==> src/rtl/uart_pkg.sv <==
// Shared UART definitions for the transmit and receive paths.
//  - uart_state_e   : frame FSM states (IDLE, START, DATA, PARITY, STOP)
//  - parity_mode_e  : parity selection as latched for one frame
//  - UART_MIN_DIV   : smallest usable clocks-per-bit value
//  - frame-bit constants and parity helper functions
package uart_pkg;

  typedef enum logic [2:0] {
    ST_IDLE   = 3'd0,
    ST_START  = 3'd1,
    ST_DATA   = 3'd2,
    ST_PARITY = 3'd3,
    ST_STOP   = 3'd4
  } uart_state_e;

  typedef enum logic [1:0] {
    PAR_NONE = 2'd0,
    PAR_EVEN = 2'd1,
    PAR_ODD  = 2'd2
  } parity_mode_e;

  localparam int unsigned UART_MIN_DIV   = 2;
  localparam int unsigned UART_DATA_BITS = 8;
  localparam int unsigned UART_MAX_STOP  = 2;

  // Encode the two parity configuration inputs into one mode value.
  function automatic parity_mode_e parity_mode(input logic en, input logic odd);
    parity_mode_e m;
    if (!en) begin
      m = PAR_NONE;
    end else if (odd) begin
      m = PAR_ODD;
    end else begin
      m = PAR_EVEN;
    end
    return m;
  endfunction

  // Parity bit that makes the total count of ones even (PAR_EVEN) or odd (PAR_ODD).
  function automatic logic parity_bit(input logic [7:0] data, input parity_mode_e mode);
    logic p;
    case (mode)
      PAR_EVEN: p = ^data;
      PAR_ODD:  p = ~^data;
      default:  p = 1'b1;
    endcase
    return p;
  endfunction

endpackage

==> src/rtl/sync_fifo.sv <==
// Synchronous first-word-fall-through FIFO.
//  Ports: clk, reset (sync, active high), push/din write side, pop/dout read side
//  (dout always shows the head entry while !empty), full, empty, count (entries held).
//  A push while full and a pop while empty are ignored, so the FIFO cannot overflow
//  or underflow. Pointers wrap modulo 2**AW.
module sync_fifo #(
  parameter int W  = 8,
  parameter int AW = 4
) (
  input  logic          clk,
  input  logic          reset,
  input  logic          push,
  input  logic          pop,
  input  logic [W-1:0]  din,
  output logic [W-1:0]  dout,
  output logic          full,
  output logic          empty,
  output logic [AW:0]   count
);

  logic [W-1:0]  mem_q [2**AW];
  logic [AW-1:0] wr_ptr_q;
  logic [AW-1:0] rd_ptr_q;
  logic [AW:0]   count_q;
  logic          push_s;
  logic          pop_s;

  // count never exceeds 2**AW, so its top bit alone flags full
  assign full   = count_q[AW];
  assign empty  = (count_q == {(AW+1){1'b0}});
  assign count  = count_q;
  assign dout   = mem_q[rd_ptr_q];
  assign push_s = push && !full;
  assign pop_s  = pop && !empty;

  // storage array; contents only become visible through count, so no reset
  always_ff @(posedge clk) begin
    if (push_s) begin
      mem_q[wr_ptr_q] <= din;
    end
  end

  // pointers and occupancy
  always_ff @(posedge clk) begin
    if (reset) begin
      wr_ptr_q <= {AW{1'b0}};
      rd_ptr_q <= {AW{1'b0}};
      count_q  <= {(AW+1){1'b0}};
    end else begin
      if (push_s) begin
        wr_ptr_q <= wr_ptr_q + AW'(1);
      end
      if (pop_s) begin
        rd_ptr_q <= rd_ptr_q + AW'(1);
      end
      case ({push_s, pop_s})
        2'b10:   count_q <= count_q + (AW+1)'(1);
        2'b01:   count_q <= count_q - (AW+1)'(1);
        default: count_q <= count_q;
      endcase
    end
  end

endmodule

==> src/rtl/uart_tx_buffered.sv <==
// Buffered UART transmitter: bytes enter a FIFO over valid/ready and leave on tx_out
// as 8N1/8E1/8O1/8N2 frames, LSB first, baud_div clocks per bit.
//  Inputs : clk, reset (sync, active high), baud_div, parity_en, parity_odd, two_stop,
//           cts_n (async, active low), in_valid, in_data
//  Outputs: in_ready (FIFO not full), tx_out (idle high), tx_busy (frame in progress),
//           tx_done (one-cycle end-of-frame pulse), fifo_count (bytes queued)
// Line outputs are registered from the current FSM state, so the line trails the
// state by one clock: a pop at edge N+1 puts the start bit on tx_out at edge N+2.
module uart_tx_buffered
  import uart_pkg::*;
#(
  parameter int FIFO_AW = 4,
  parameter int DIV_W   = 16
) (
  input  logic               clk,
  input  logic               reset,
  input  logic [DIV_W-1:0]   baud_div,
  input  logic               parity_en,
  input  logic               parity_odd,
  input  logic               two_stop,
  input  logic               cts_n,
  input  logic               in_valid,
  input  logic [7:0]         in_data,
  output logic               in_ready,
  output logic               tx_out,
  output logic               tx_busy,
  output logic               tx_done,
  output logic [FIFO_AW:0]   fifo_count
);

  localparam logic [DIV_W-1:0] MIN_DIV_C   = DIV_W'(UART_MIN_DIV);
  localparam logic [DIV_W-1:0] ONE_C       = DIV_W'(1);
  localparam logic [2:0]       LAST_DATA_C = 3'(UART_DATA_BITS - 1);

  uart_state_e      state_q, state_d;
  logic [DIV_W-1:0] cnt_q, cnt_d;
  logic [DIV_W-1:0] div_q, div_d;
  logic [2:0]       bit_q, bit_d;
  logic [7:0]       data_q, data_d;
  parity_mode_e     mode_q, mode_d;
  logic             two_stop_q, two_stop_d;
  logic             cts_meta_q, cts_sync_q;
  logic             tx_out_q, tx_busy_q, tx_done_q;

  logic             pop_s, done_s, tx_bit_s, bit_end_s;
  logic             fifo_empty_s, fifo_full_s;
  logic [7:0]       fifo_dout_s;
  logic [DIV_W-1:0] div_clamped_s;

  sync_fifo #(.W(8), .AW(FIFO_AW)) u_fifo (
    .clk   (clk),
    .reset (reset),
    .push  (in_valid),
    .pop   (pop_s),
    .din   (in_data),
    .dout  (fifo_dout_s),
    .full  (fifo_full_s),
    .empty (fifo_empty_s),
    .count (fifo_count)
  );

  assign in_ready      = !fifo_full_s;
  assign tx_out        = tx_out_q;
  assign tx_busy       = tx_busy_q;
  assign tx_done       = tx_done_q;
  assign div_clamped_s = (baud_div < MIN_DIV_C) ? MIN_DIV_C : baud_div;
  assign bit_end_s     = (cnt_q == (div_q - ONE_C));

  // next-state logic: bit timing, frame sequencing and FIFO pop
  always_comb begin
    state_d    = state_q;
    cnt_d      = cnt_q;
    div_d      = div_q;
    bit_d      = bit_q;
    data_d     = data_q;
    mode_d     = mode_q;
    two_stop_d = two_stop_q;
    pop_s      = 1'b0;
    done_s     = 1'b0;
    case (state_q)
      ST_IDLE: begin
        // frame configuration is captured here and held until the frame ends
        if (!fifo_empty_s && !cts_sync_q) begin
          pop_s      = 1'b1;
          data_d     = fifo_dout_s;
          div_d      = div_clamped_s;
          mode_d     = parity_mode(parity_en, parity_odd);
          two_stop_d = two_stop;
          cnt_d      = {DIV_W{1'b0}};
          bit_d      = 3'd0;
          state_d    = ST_START;
        end else begin
          state_d = ST_IDLE;
        end
      end
      ST_START: begin
        if (bit_end_s) begin
          cnt_d   = {DIV_W{1'b0}};
          bit_d   = 3'd0;
          state_d = ST_DATA;
        end else begin
          cnt_d = cnt_q + ONE_C;
        end
      end
      ST_DATA: begin
        if (bit_end_s) begin
          cnt_d = {DIV_W{1'b0}};
          if (bit_q == LAST_DATA_C) begin
            bit_d   = 3'd0;
            state_d = (mode_q == PAR_NONE) ? ST_STOP : ST_PARITY;
          end else begin
            bit_d = bit_q + 3'd1;
          end
        end else begin
          cnt_d = cnt_q + ONE_C;
        end
      end
      ST_PARITY: begin
        if (bit_end_s) begin
          cnt_d   = {DIV_W{1'b0}};
          bit_d   = 3'd0;
          state_d = ST_STOP;
        end else begin
          cnt_d = cnt_q + ONE_C;
        end
      end
      ST_STOP: begin
        if (bit_end_s) begin
          cnt_d = {DIV_W{1'b0}};
          if (two_stop_q && (bit_q == 3'd0)) begin
            bit_d = 3'd1;
          end else begin
            bit_d   = 3'd0;
            done_s  = 1'b1;
            state_d = ST_IDLE;
          end
        end else begin
          cnt_d = cnt_q + ONE_C;
        end
      end
      default: begin
        state_d = ST_IDLE;
      end
    endcase
  end

  // line level for the current state
  always_comb begin
    tx_bit_s = 1'b1;
    case (state_q)
      ST_START:  tx_bit_s = 1'b0;
      ST_DATA:   tx_bit_s = data_q[bit_q];
      ST_PARITY: tx_bit_s = parity_bit(data_q, mode_q);
      default:   tx_bit_s = 1'b1;
    endcase
  end

  // FSM, datapath, CTS synchronizer and registered outputs
  always_ff @(posedge clk) begin
    if (reset) begin
      state_q    <= ST_IDLE;
      cnt_q      <= {DIV_W{1'b0}};
      div_q      <= MIN_DIV_C;
      bit_q      <= 3'd0;
      data_q     <= 8'h00;
      mode_q     <= PAR_NONE;
      two_stop_q <= 1'b0;
      cts_meta_q <= 1'b1;
      cts_sync_q <= 1'b1;
      tx_out_q   <= 1'b1;
      tx_busy_q  <= 1'b0;
      tx_done_q  <= 1'b0;
    end else begin
      state_q    <= state_d;
      cnt_q      <= cnt_d;
      div_q      <= div_d;
      bit_q      <= bit_d;
      data_q     <= data_d;
      mode_q     <= mode_d;
      two_stop_q <= two_stop_d;
      cts_meta_q <= cts_n;
      cts_sync_q <= cts_meta_q;
      tx_out_q   <= tx_bit_s;
      tx_busy_q  <= (state_q != ST_IDLE);
      tx_done_q  <= done_s;
    end
  end

endmodule
==> config.mk <==
export PLATFORM = ihp-sg13g2
export DESIGN_NAME = uart_tx_buffered
export DESIGN_NICKNAME = d
export VERILOG_FILES = /design/src/rtl/uart_pkg.sv /design/src/rtl/sync_fifo.sv /design/src/rtl/uart_tx_buffered.sv
export SDC_FILE = /design/constraint.sdc
export NUM_CORES = 1
export LEC_CHECK = 0
export BUFFER_PORTS_ARGS = -buffer_cell sg13g2_buf_2
export CAP_MARGIN = 20
export CORE_UTILIZATION = 40
export DETAILED_ROUTE_END_ITERATION = 8
export SLEW_MARGIN = 20
export SYNTH_ARGS = -nofsm -noshare
export SYNTH_HDL_FRONTEND = slang
export SYNTH_SLANG_ARGS = --single-unit
==> constraint.sdc <==
create_clock -name clk -period 2.7 [get_ports clk]
set_input_delay 0.54 -clock clk [delete_from_list [all_inputs] [get_ports clk]]
set_output_delay 0.54 -clock clk [all_outputs]
set_load 0.02 [all_outputs]
-- After elaboration in Yosys (flattened, before gate mapping)
Memories as Yosys holds them, arrays and structs flattened. A register that Yosys moved wholly into a read port is not among the register bits.
Cells that the tools add are included.
Widths: inputs -> output; s select.
- output and inout port bits: 9
- bits in registers: 59
- bits in writable memories: 128
- memories kept: 1
- input port bits: 31
- bits in read-only memories: 0
- logic and storage cells: 100
- bits in latches: 0
- memory list (memory ; depth ; width ; read ports ; clocked after memory_dff ; wr ports ; line ; text):
    u_fifo.mem_q ; 16 ; 8 ; 1 ; 1 ; 1 ; sync_fifo.sv:21 ; logic [W-1:0] mem_q [2**AW];
- muxes and demuxes: 32
- magnitude comparators: 2
- reductions and logical operators: 24
- $mul: 0
- shift-type cells: 0
- bitwise gates (word level): 2
- equality and inequality tests: 18
- divide/modulo/power cells: 0
- $add $sub $neg: 7
- operators with widths (kind ; count):
    $mux 16 ; 3
    $mux 3 ; 12
    $pmux 16 s2 ; 1
    $add 16x1->16 const B ; 1
    $eq 16x16->1 ; 1
    $lt 16x2->1 const B ; 1
    $sub 16x1->16 const B ; 1
    $pmux 3 s5 ; 1
    $ne 2x2->1 const B ; 7
    $pmux 3 s4 ; 1
    $pmux 5 s2 ; 1
    $add 4x1->4 const B ; 2
    $mux 1 ; 8
    $reduce_xnor 8->1 ; 1
    $reduce_xor 8->1 ; 1
    $eq 3x2->1 const B ; 2
    $eq 3x3->1 const B ; 2
    $logic_not 3->1 ; 2
    $reduce_and 6->1 ; 1
    $add 5x1->5 const B ; 1
    $logic_not 5->1 ; 1
    $reduce_and 5->1 ; 1
    $sub 5x1->5 const B ; 1
    $eq 2x1->1 const B ; 2
    20 further kinds ; 30

-- Depth between registers and ports, before layout
Gate-level depths: netlist of the first run.
- word-level depth: 8
- depth in mapped cells: 13
- depth with buffers taken out: 8

-- Cells and area by module
Synthesis of the first run repeated with hierarchy kept, for this count alone.
- cell total of the unflattened synthesis: 865
- area, all modules: 18206.7 um^2
- modules (own cells, without submodules) (module ; instances ; cells each ; area each (um^2) ; seq. area each (um^2)):
    sync_fifo ; 1 ; 475 ; 12288.3 ; 7103.4
    uart_tx_buffered ; 1 ; 390 ; 5918.4 ; 2645.4

-- Worst setup path before layout of the first run
Ideal clock, no wire load.
- path kind: register to register
- from: register div_q[0]
- to: register cnt_q[12]
- data required time: 2.579 ns
- buffers on the path: 5
- path slack: 0.722 ns
- setup time: 0.121 ns
- stages on the path, launching flop included: 14
- data arrival time: 1.857 ns
- period minus slack after synthesis: 1.978 ns
- path through: dfrbpq_1 > buf_8 > or4_1 > buf_4 > nor3_1 > mux2_1 > a221oi_1 > nand4_1 > or2_1 > buf_8 > o21ai_1 > buf_4 > buf_16 > nor2_2
- word-level cells in the longest chain between the ends: 4
- ends and longest elaborated chain (what ; line ; text):
    start, declared ; uart_tx_buffered.sv:37 ; logic [DIV_W-1:0] div_q, div_d;
    start signal, assigned ; uart_tx_buffered.sv:176 ; div_q <= div_d;
    $sub 16x1->16 ; uart_tx_buffered.sv:67 ; assign bit_end_s = (cnt_q == (div_q - ONE_C));
    $eq 16x16->1 ; uart_tx_buffered.sv:67 ;
    $mux 16 ; n/a ;
    $pmux 16 s2 ; uart_tx_buffered.sv:80 ; case (state_q)
    end signal, assigned ; uart_tx_buffered.sv:162 ; cnt_q <= {DIV_W{1'b0}};
    end signal, assigned ; uart_tx_buffered.sv:175 ; cnt_q <= cnt_d;
    end, declared ; uart_tx_buffered.sv:36 ; logic [DIV_W-1:0] cnt_q, cnt_d;
Every way passes these cells.
A chain may end at the register's enable or synchronous reset.

-- Worst setup path in the final report of the first run
- from: register div_q[1]
- to: register cnt_q[2]
The elaborated chain is that of the path after synthesis.

==> results of run 1 <==
==> metal layers <==
| metal | routed length [um] | vias to the layer above | global-route usage |
|---|---|---|---|
| Metal5 | 10 | - | 0 |
| Metal4 | 516 | 2 | 0.00127 |
| Metal3 | 13500 | 97 | 0.107 |
| Metal2 | 15500 | 2979 | 0.153 |
| Metal1 | - | 3538 | - |
==> through the flow <==
stage / worst slack, ns / util
6_report: 0.390 / 0.479
4_1_cts: 0.401 / 0.479
3_5_place_dp: 0.412 / 0.445
2_1_floorplan: 0.722 / -
3_3_place_gp: 0.466 / 0.445
5_1_grt: 0.222 / 0.479
==> worst paths after layout <==
path                    from    endpoint  slack, ns  depth (start not counted)
setup / recovery    div_q[1]    cnt_q[2]       0.39                          9
hold / removal    cts_meta_q  cts_sync_q       0.29                          1
setup reg to reg    div_q[1]    cnt_q[2]       0.39                          9
hold reg to reg   cts_meta_q  cts_sync_q       0.29                          1
==> power by group <==
group          total, uW  switching (uW)  internal (uW)
registers           4200            66.0           4140
logic                431             196            235
clock network       2640             882           1760
total               7280            1140           6130
==> layout make-up <==
type	count	area (um2)	share of cell area
clock buffers	49	1500	0.0710
clock inverters	3	16.3	0.000771
inverters	21	116	0.00548
multi-input cells	550	7680	0.362
flip-flops and latches	195	9550	0.451
tie cells	195	1420	0.0668
repair buffers	111	902	0.0426
==> cells by family after synthesis <==
family,after synthesis,synth area share
mux,181,0.227
simple gates,248,0.120
buf+inv,114,0.0505
compound gates,74,0.0386
other cells,1,0.000400
flops,195,0.526
xor+xnor,47,0.0376
==> flip-flops by register name, indices dropped and copies added (netlist names) <==
name,flops
div_q,16
u_fifo.count,5
cts_sync_q,1
u_fifo.rd_ptr_q,4
cnt_q,16
bit_q,3
tx_busy,1
u_fifo.mem_q,128
cts_meta_q,1
u_fifo.wr_ptr_q,4
tx_out,1
state_q,3
two_stop_q,1
tx_done,1
mode_q,2
data_q,8
==> synth_stat cells, drive strengths merged <==
cell,n
a21oi,43
a221oi,3
a22oi,4
and2,6
and3,1
and4,1
buf,93
dfrbpq,195
inv,21
mux2,139
mux4,42
nand2,77
nand2b,5
nand3,23
nand3b,4
nand4,17
nor2,59
nor2b,9
nor3,19
nor4,13
o21ai,24
or2,5
or3,4
or4,5
tiehi,1
xnor2,32
xor2,15
==> results.cfg, run 1 <==
[grt]
grt_max_degree = 17
grt.total_usage = 0.0642
grt_overflow = 0
grt_pass1_wl_mm = 46.4
first_global_vias = 6983
grt_antenna_before_repair = 0

[cts]
clk_path_buf_depth = 3
cts_tree = built
holdBufCountCts = 0
cts.sinks = 195
cts_max_level = 5
post_cts_resized = 0
cts-root-buf = buf_8
clk_latency_ns = 0.38
post-cts-setup-buffer-count = 0
clkTransAtPathRegs_ns = 0.03
cts_buffers = 49

[placed_design]
gp_congestion = 0.454
dpl.cell_count = 1072
dpl_cell_area_um2 = 19700
port_buffers = 39
dp_hpwl_mm = 21.8

[worst_setup_path]
cpLargestDelayFamily = simple AND/OR/NAND/NOR gates
crit_slowest_cell = o21ai_1
crit_arrival_ns = 2.57
crit_buf_inv = 1
critPathCaptureType = flop
path_cells = or4_1 > nor3_1 > mux2_1 > a221oi_1 > nand4_1 > or2_1 > o21ai_1 > buf_2 > nor2_1
cp_max_fo = 6
critPathLaunchType = flop
cpPeakStageDelay_ns = 0.31
crit_type = flop to flop
worstPathRequired_ns = 2.96

[run_status]
status = complete, but fails checks
violations = max-fanout violations

[detailed_routing]
drt_iter0_drc = 303
vias_per_cell = 5.89
drt_first_pass_iters = 6
vias = 6616
routed_wl_mm = 29.5
detail-route-antenna-nets = 0
drc = 0
wl_per_cell_um = 26.3

[synthesis]
synth_area_leader_cell = dfrbpq_1
synth.distinct_cells = 35
synth_area_leaders = dfrbpq_1, mux2_1, mux4_1
synth_top_cell_area_share = 0.526
synth.avg_cell_area_um2 = 21.1
ys_seq_area_frac = 0.526
syn_inst = 860
syn_area_um2 = 18200
synth_warnings = 1
synth-seq-cells = 195

[floorplanning]
initial_core_util = 0.411
coreArea_um2 = 44200
die-area_um2 = 61500
die_x_um = 248
die_h_um = 248
fp-row-count = 55
pin_count = 40
taps = 0

[finish]
syn2layout_area_growth_pct = 16.7
layout.cells.non_filler = 1124
final_layout_size_suffix_gt1_frac = 0.0961
final_nets = 1154
fill_cells = 2433
diodes = 0
final_cell_mix = dfrbpq_1, tiehi, mux2_1
final_cell_area_um2 = 21200

[timing]
hold_viol = 0
worstMarginPinSlew_ns = 0.626
timing.fmax_mhz = 433
hold_ws_ns = 0.293
finalMaxSlewViolations = 0
finalCritPeriodShare = 0.856
setup_viol = 0
fin_tns_setup_ns = 0
layout_min_cycle_time_ns = 2.31
drv_fanout = 1
skew_ns = 0.00775
slew-limit-headroom = 0.750
rsz0062_at_grt = no

[flow_run]
cap_violations = 0

[worst_hold_path]
hold_path_class = flop to flop

[power_and_ir_drop]
total_power_uw = 7280
leakage_uw = 1.56
ir_drop_uv = 5960
powerDensity_nw_per_um2 = 344
Power figures use the tool's default switching activity.
==> run 2: changes to the inputs <==
--- a/config.mk
+++ b/config.mk
@@ -8,6 +8,7 @@
 export BUFFER_PORTS_ARGS = -buffer_cell sg13g2_buf_2
 export CAP_MARGIN = 20
 export CORE_UTILIZATION = 40
+export CTS_BUF_LIST = sg13g2_buf_2 sg13g2_buf_4 sg13g2_buf_8
 export DETAILED_ROUTE_END_ITERATION = 8
 export SLEW_MARGIN = 20
 export SYNTH_ARGS = -nofsm -noshare
==> run 2 against run 1 <==
Compared with the run above: the flow still finishes with violations (max-fanout violations); critical path depth unchanged; critical path type unchanged; first-iteration DRC count decreased by 13%; register-to-register slack about the same; die area unchanged; clock skew increased by 0.00069 ns; worst setup slack improved by 0.0026 ns; cell count unchanged; sequential share of layout area increased by 0.75 points; routed wire length decreased by 0.30%; global-route usage about the same; clock-buffer cell count unchanged.
==> results.cfg, run 2 (synthesized netlist as in run 1, its figures left out) <==
[worst_hold_path]
hold_path_class = flop to flop

[flow_run]
cap_violations = 0

[detailed_routing]
vias = 6582
drt_iter0_drc = 263
vias_per_cell = 5.86
wl_per_cell_um = 26.2
routed_wl_mm = 29.4
drt_first_pass_iters = 6
detail-route-antenna-nets = 0
drc = 0

[timing]
hold_viol = 0
worst_slack_ns = 0.393
layout_min_cycle_time_ns = 2.31
slew-limit-headroom = 0.753
timing.fmax_mhz = 433
finalCritPeriodShare = 0.855
setup_viol = 0
skew_ns = 0.00844
drv_fanout = 1
worstMarginPinSlew_ns = 0.621
finalMaxSlewViolations = 0
rsz0062_at_grt = no
fin_tns_setup_ns = 0

[finish]
final_nets = 1154
top_register = u_fifo.mem_q
fill_cells = 2470
layout.cells.non_filler = 1124
largest_reg_flops = 128
diodes = 0
reg_top3 = u_fifo.mem_q (128), cnt_q (16), div_q (16)
utilization = 0.471
final_layout_size_suffix_gt1_frac = 0.0961
final_cell_mix = dfrbpq_1, tiehi, mux2_1
syn2layout_area_growth_pct = 14.8

[placed_design]
gp_congestion = 0.454
dpl.cell_count = 1072
port_buffers = 39
dp_hpwl_mm = 21.8
place_ws_ns = 0.412

[floorplanning]
coreArea_um2 = 44200
fp-row-count = 55
pin_count = 40
initial_core_util = 0.411
die_h_um = 248
die-area_um2 = 61500
taps = 0
die_x_um = 248

[cts]
post_cts_resized = 0
clk_latency_ns = 0.31
cts_tree = built
clkTransAtPathRegs_ns = 0.03
clk_path_buf_depth = 3
cts.sinks = 195
holdBufCountCts = 0
cts_buffers = 49
cts-root-buf = buf_8
post-cts-setup-buffer-count = 0
cts_max_level = 5

[grt]
grt_max_degree = 17
grt_antenna_before_repair = 0
grt_pass1_wl_mm = 46.3
first_global_vias = 7005
grt.total_usage = 0.0640
grt_overflow = 0

[power_and_ir_drop]
total_power_uw = 6780
leakage_uw = 1.57
ir_drop_uv = 6160
powerDensity_nw_per_um2 = 325

[run_status]
violations = max-fanout violations
status = complete, but fails checks

[worst_setup_path]
crit_type = flop to flop
critPathLaunchType = flop
worstPathRequired_ns = 2.89
cp_max_fo = 6
crit_arrival_ns = 2.50
critPathCaptureType = flop
## run 2: cell types whose count changed in the layout (fill, tap and decap cells not counted)
cell and change:
buf_16 -16, buf_8 +16
## run 2: worst max-delay path: stages, from the launching register on
cell,delay (ns)
dfrbpq_1,0.23
or4_1,0.29
nor3_1,0.30
mux2_1,0.23
a221oi_1,0.15
nand4_1,0.24
or2_1,0.21
o21ai_1,0.31
buf_2,0.20
nor2_1,0.05
## run 2: path summary, 6_finish.rpt
path | depth (start not counted) | endpoint | from | slack, ns
max | 9 | cnt_q[2] | div_q[1] | 0.39
min | 1 | cts_sync_q | cts_meta_q | 0.29
max reg2reg | 9 | cnt_q[2] | div_q[1] | 0.39
min reg2reg | 1 | cts_sync_q | cts_meta_q | 0.29
## run 2: layout make-up
type                    count  area [um2]  area share
clock buffers              49        1160      0.0555
clock inverters             3        16.3    0.000784
inverters                  21         116     0.00557
multi-input cells         550        7680       0.369
flip-flops and latches    195        9550       0.458
tie cells                 195        1420      0.0679
repair buffers            111         902      0.0433
## run 2: power breakdown
group	switching [uW]	internal, uW	total (uW)
Sequential	66.2	4140	4200
Combinational	198	235	432
Clock	804	1330	2140
Total	1070	5710	6780
## run 2: routing by layer
layer   routed length, um  up-vias  track usage
Metal5                 10        -            0
Metal4                581        2      0.00169
Metal3              13600       89        0.108
Metal2              15300     2951        0.151
Metal1                  -     3540            -
## run 2: per-stage QoR
step	cell area [um2]	hold slack [ns]
finish	20800	0.293
global route	20800	0.310
CTS	20800	0.302
detailed placement	19700	0.290
global placement	19700	0.278
floorplan	19600	0.266
==> run 3: changes to the inputs <==
==> constraint.sdc (replaced) <==
create_clock -name clk -period 2.7 [get_ports clk]
set_input_delay 0.135 -clock clk [delete_from_list [all_inputs] [get_ports clk]]
set_output_delay 0.135 -clock clk [all_outputs]
set_load 0.02 [all_outputs]
==> run 3 against run 2 <==
Compared with the run above: sequential share of layout area down 0.38 points; via count fell by 1.7%; cell count increased by 0.53%; critical path depth unchanged; sequential power about the same; total power increased by 0.30%; sequential cell count unchanged; routed wire length decreased by 0.84%; register-to-register slack hardly changed; critical endpoint is now cnt_q[15]; maximum frequency down 0.18%; the run still ends with max-fanout violations unresolved; first-iteration DRC count increased by 12%.
==> results.cfg, run 3 (synthesized netlist as in run 1, its figures left out) <==
[finish]
reg_top3 = u_fifo.mem_q (128), cnt_q (16), div_q (16)
diodes = 0
fill_cells = 2473
utilization = 0.475
syn2layout_area_growth_pct = 15.7
final_layout_size_suffix_gt1_frac = 0.0920
final_cell_area_um2 = 21000
largest_reg_flops = 128
top_register = u_fifo.mem_q
final_cell_mix = dfrbpq_1, tiehi, mux2_1
final_nets = 1160

[floorplanning]
initial_core_util = 0.411
die_x_um = 248
die_h_um = 248
coreArea_um2 = 44200
taps = 0
die-area_um2 = 61500
fp-row-count = 55
pin_count = 40

[placed_design]
dp_hpwl_mm = 21.4
dpl_cell_area_um2 = 19600
gp_congestion = 0.457
port_buffers = 39

[timing]
rsz0062_at_grt = no
skew_ns = 0.00767
slew-limit-headroom = 0.727
hold_viol = 0
fin_tns_setup_ns = 0
finalCritPeriodShare = 0.856
worstMarginPinSlew_ns = 0.685
drv_fanout = 1
layout_min_cycle_time_ns = 2.31
setup_viol = 0
timing.fmax_mhz = 433
finalMaxSlewViolations = 0

[grt]
grt.total_usage = 0.0639
grt_antenna_before_repair = 0
grt_overflow = 0
grt_pass1_wl_mm = 46.1
grt_max_degree = 17
first_global_vias = 6997

[detailed_routing]
metal4WireLength_um = 259
metal3_length_mm = 13.5
routed_wl_mm = 29.2
drc = 0
vias = 6473
wl_metal2_mm = 15.4
vias_per_cell = 5.73
drt_first_pass_iters = 4
detail-route-antenna-nets = 0
wl_per_cell_um = 25.8
drt_iter0_drc = 294

[cts]
post-cts-setup-buffer-count = 0
cts_buffers = 49
clkTransAtPathRegs_ns = 0.03
post_cts_resized = 0
clk_latency_ns = 0.31
cts_max_level = 5
clk_path_buf_depth = 3
cts.sinks = 195
cts_tree = built
cts-root-buf = buf_8

[power_and_ir_drop]
powerDensity_nw_per_um2 = 323
leakage_uw = 1.56
ir_drop_uv = 8130

[worst_setup_path]
critPathLaunchType = flop
critPathCaptureType = flop
crit_start = div_q[0]
ff2ff_path_depth = 9
crit_type = flop to flop
crit_arrival_ns = 2.50
ff2ff_setup_slack_ns = 0.39
r2r_end = cnt_q[15]
cp_max_fo = 8
worstPathRequired_ns = 2.89
reg2reg_from = div_q[0]

[flow_run]
cap_violations = 0

[worst_hold_path]
min_to = two_stop_q
whs_path_depth = 3
hold_path_class = input pin to flop
min_from = two_stop

[run_status]
status = complete, but fails checks
violations = max-fanout violations
[run 3: cell count changes in the layout (fill, tap and decap cells not counted)]
cell	change
dlygate4sd3_1	+15
buf_2	-4
buf_1	-5
[run 3: repair_timing]
item,CTS,global route
endpoints found under the hold margin,13,1
hold buffers,14,1
setup endpoints to repair,0,0
[run 3: worst max path at each step]
stage,end,cells past startpoint
6_report,cnt_q[15],9
5_1_grt,cnt_q[7],9
4_1_cts,cnt_q[15],9
3_5_place_dp,cnt_q[15],9
3_3_place_gp,cnt_q[12],9
2_1_floorplan,cnt_q[12],13
[run 3: worst max-delay path: stages (launching register included)]
cell and delay [ns]:
dfrbpq_1 0.24, or4_1 0.29, nor3_1 0.31, mux2_1 0.23
a221oi_1 0.14, nand4_1 0.26, or2_1 0.21, o21ai_1 0.30
buf_8 0.18, nor2_1 0.04
[run 3: metrics by stage]
stage          power, uW  hold slack [ns]  setup WS, ns  instances
3_3_place_gp        4660            0.278         0.428       1063
5_1_grt             7000          0.00227         0.157       1130
6_report            6800           0.0199         0.388       1130
4_1_cts             6820       0.00000586         0.370       1129
2_1_floorplan       4570            0.240         0.722       1054
3_5_place_dp        4670            0.282         0.382       1063
[run 3: cell type report]
cell class,instances,area [um2],share of cell area
sequential,195,9550,0.455
multi-input combinational,550,7680,0.365
tie,195,1420,0.0674
clock buffer,49,1160,0.0550
timing repair buffer,117,1070,0.0511
inverter,21,116,0.00553
clock inverter,3,16.3,0.000777
[run 3: report_power, final]
group,internal (uW),switching [uW]
Combinational,245,198
Clock,1330,812
Sequential,4140,66.9
Total,5720,1080
[run 3: metal layers]
layer / track usage / share of wire / vias up
Metal1: - / - / 3556
Metal2: 0.152 / 0.53 / 2866
Metal3: 0.108 / 0.46 / 51
Metal4: 0 / 0.0089 / 0
Metal5: 0 / 0 / -
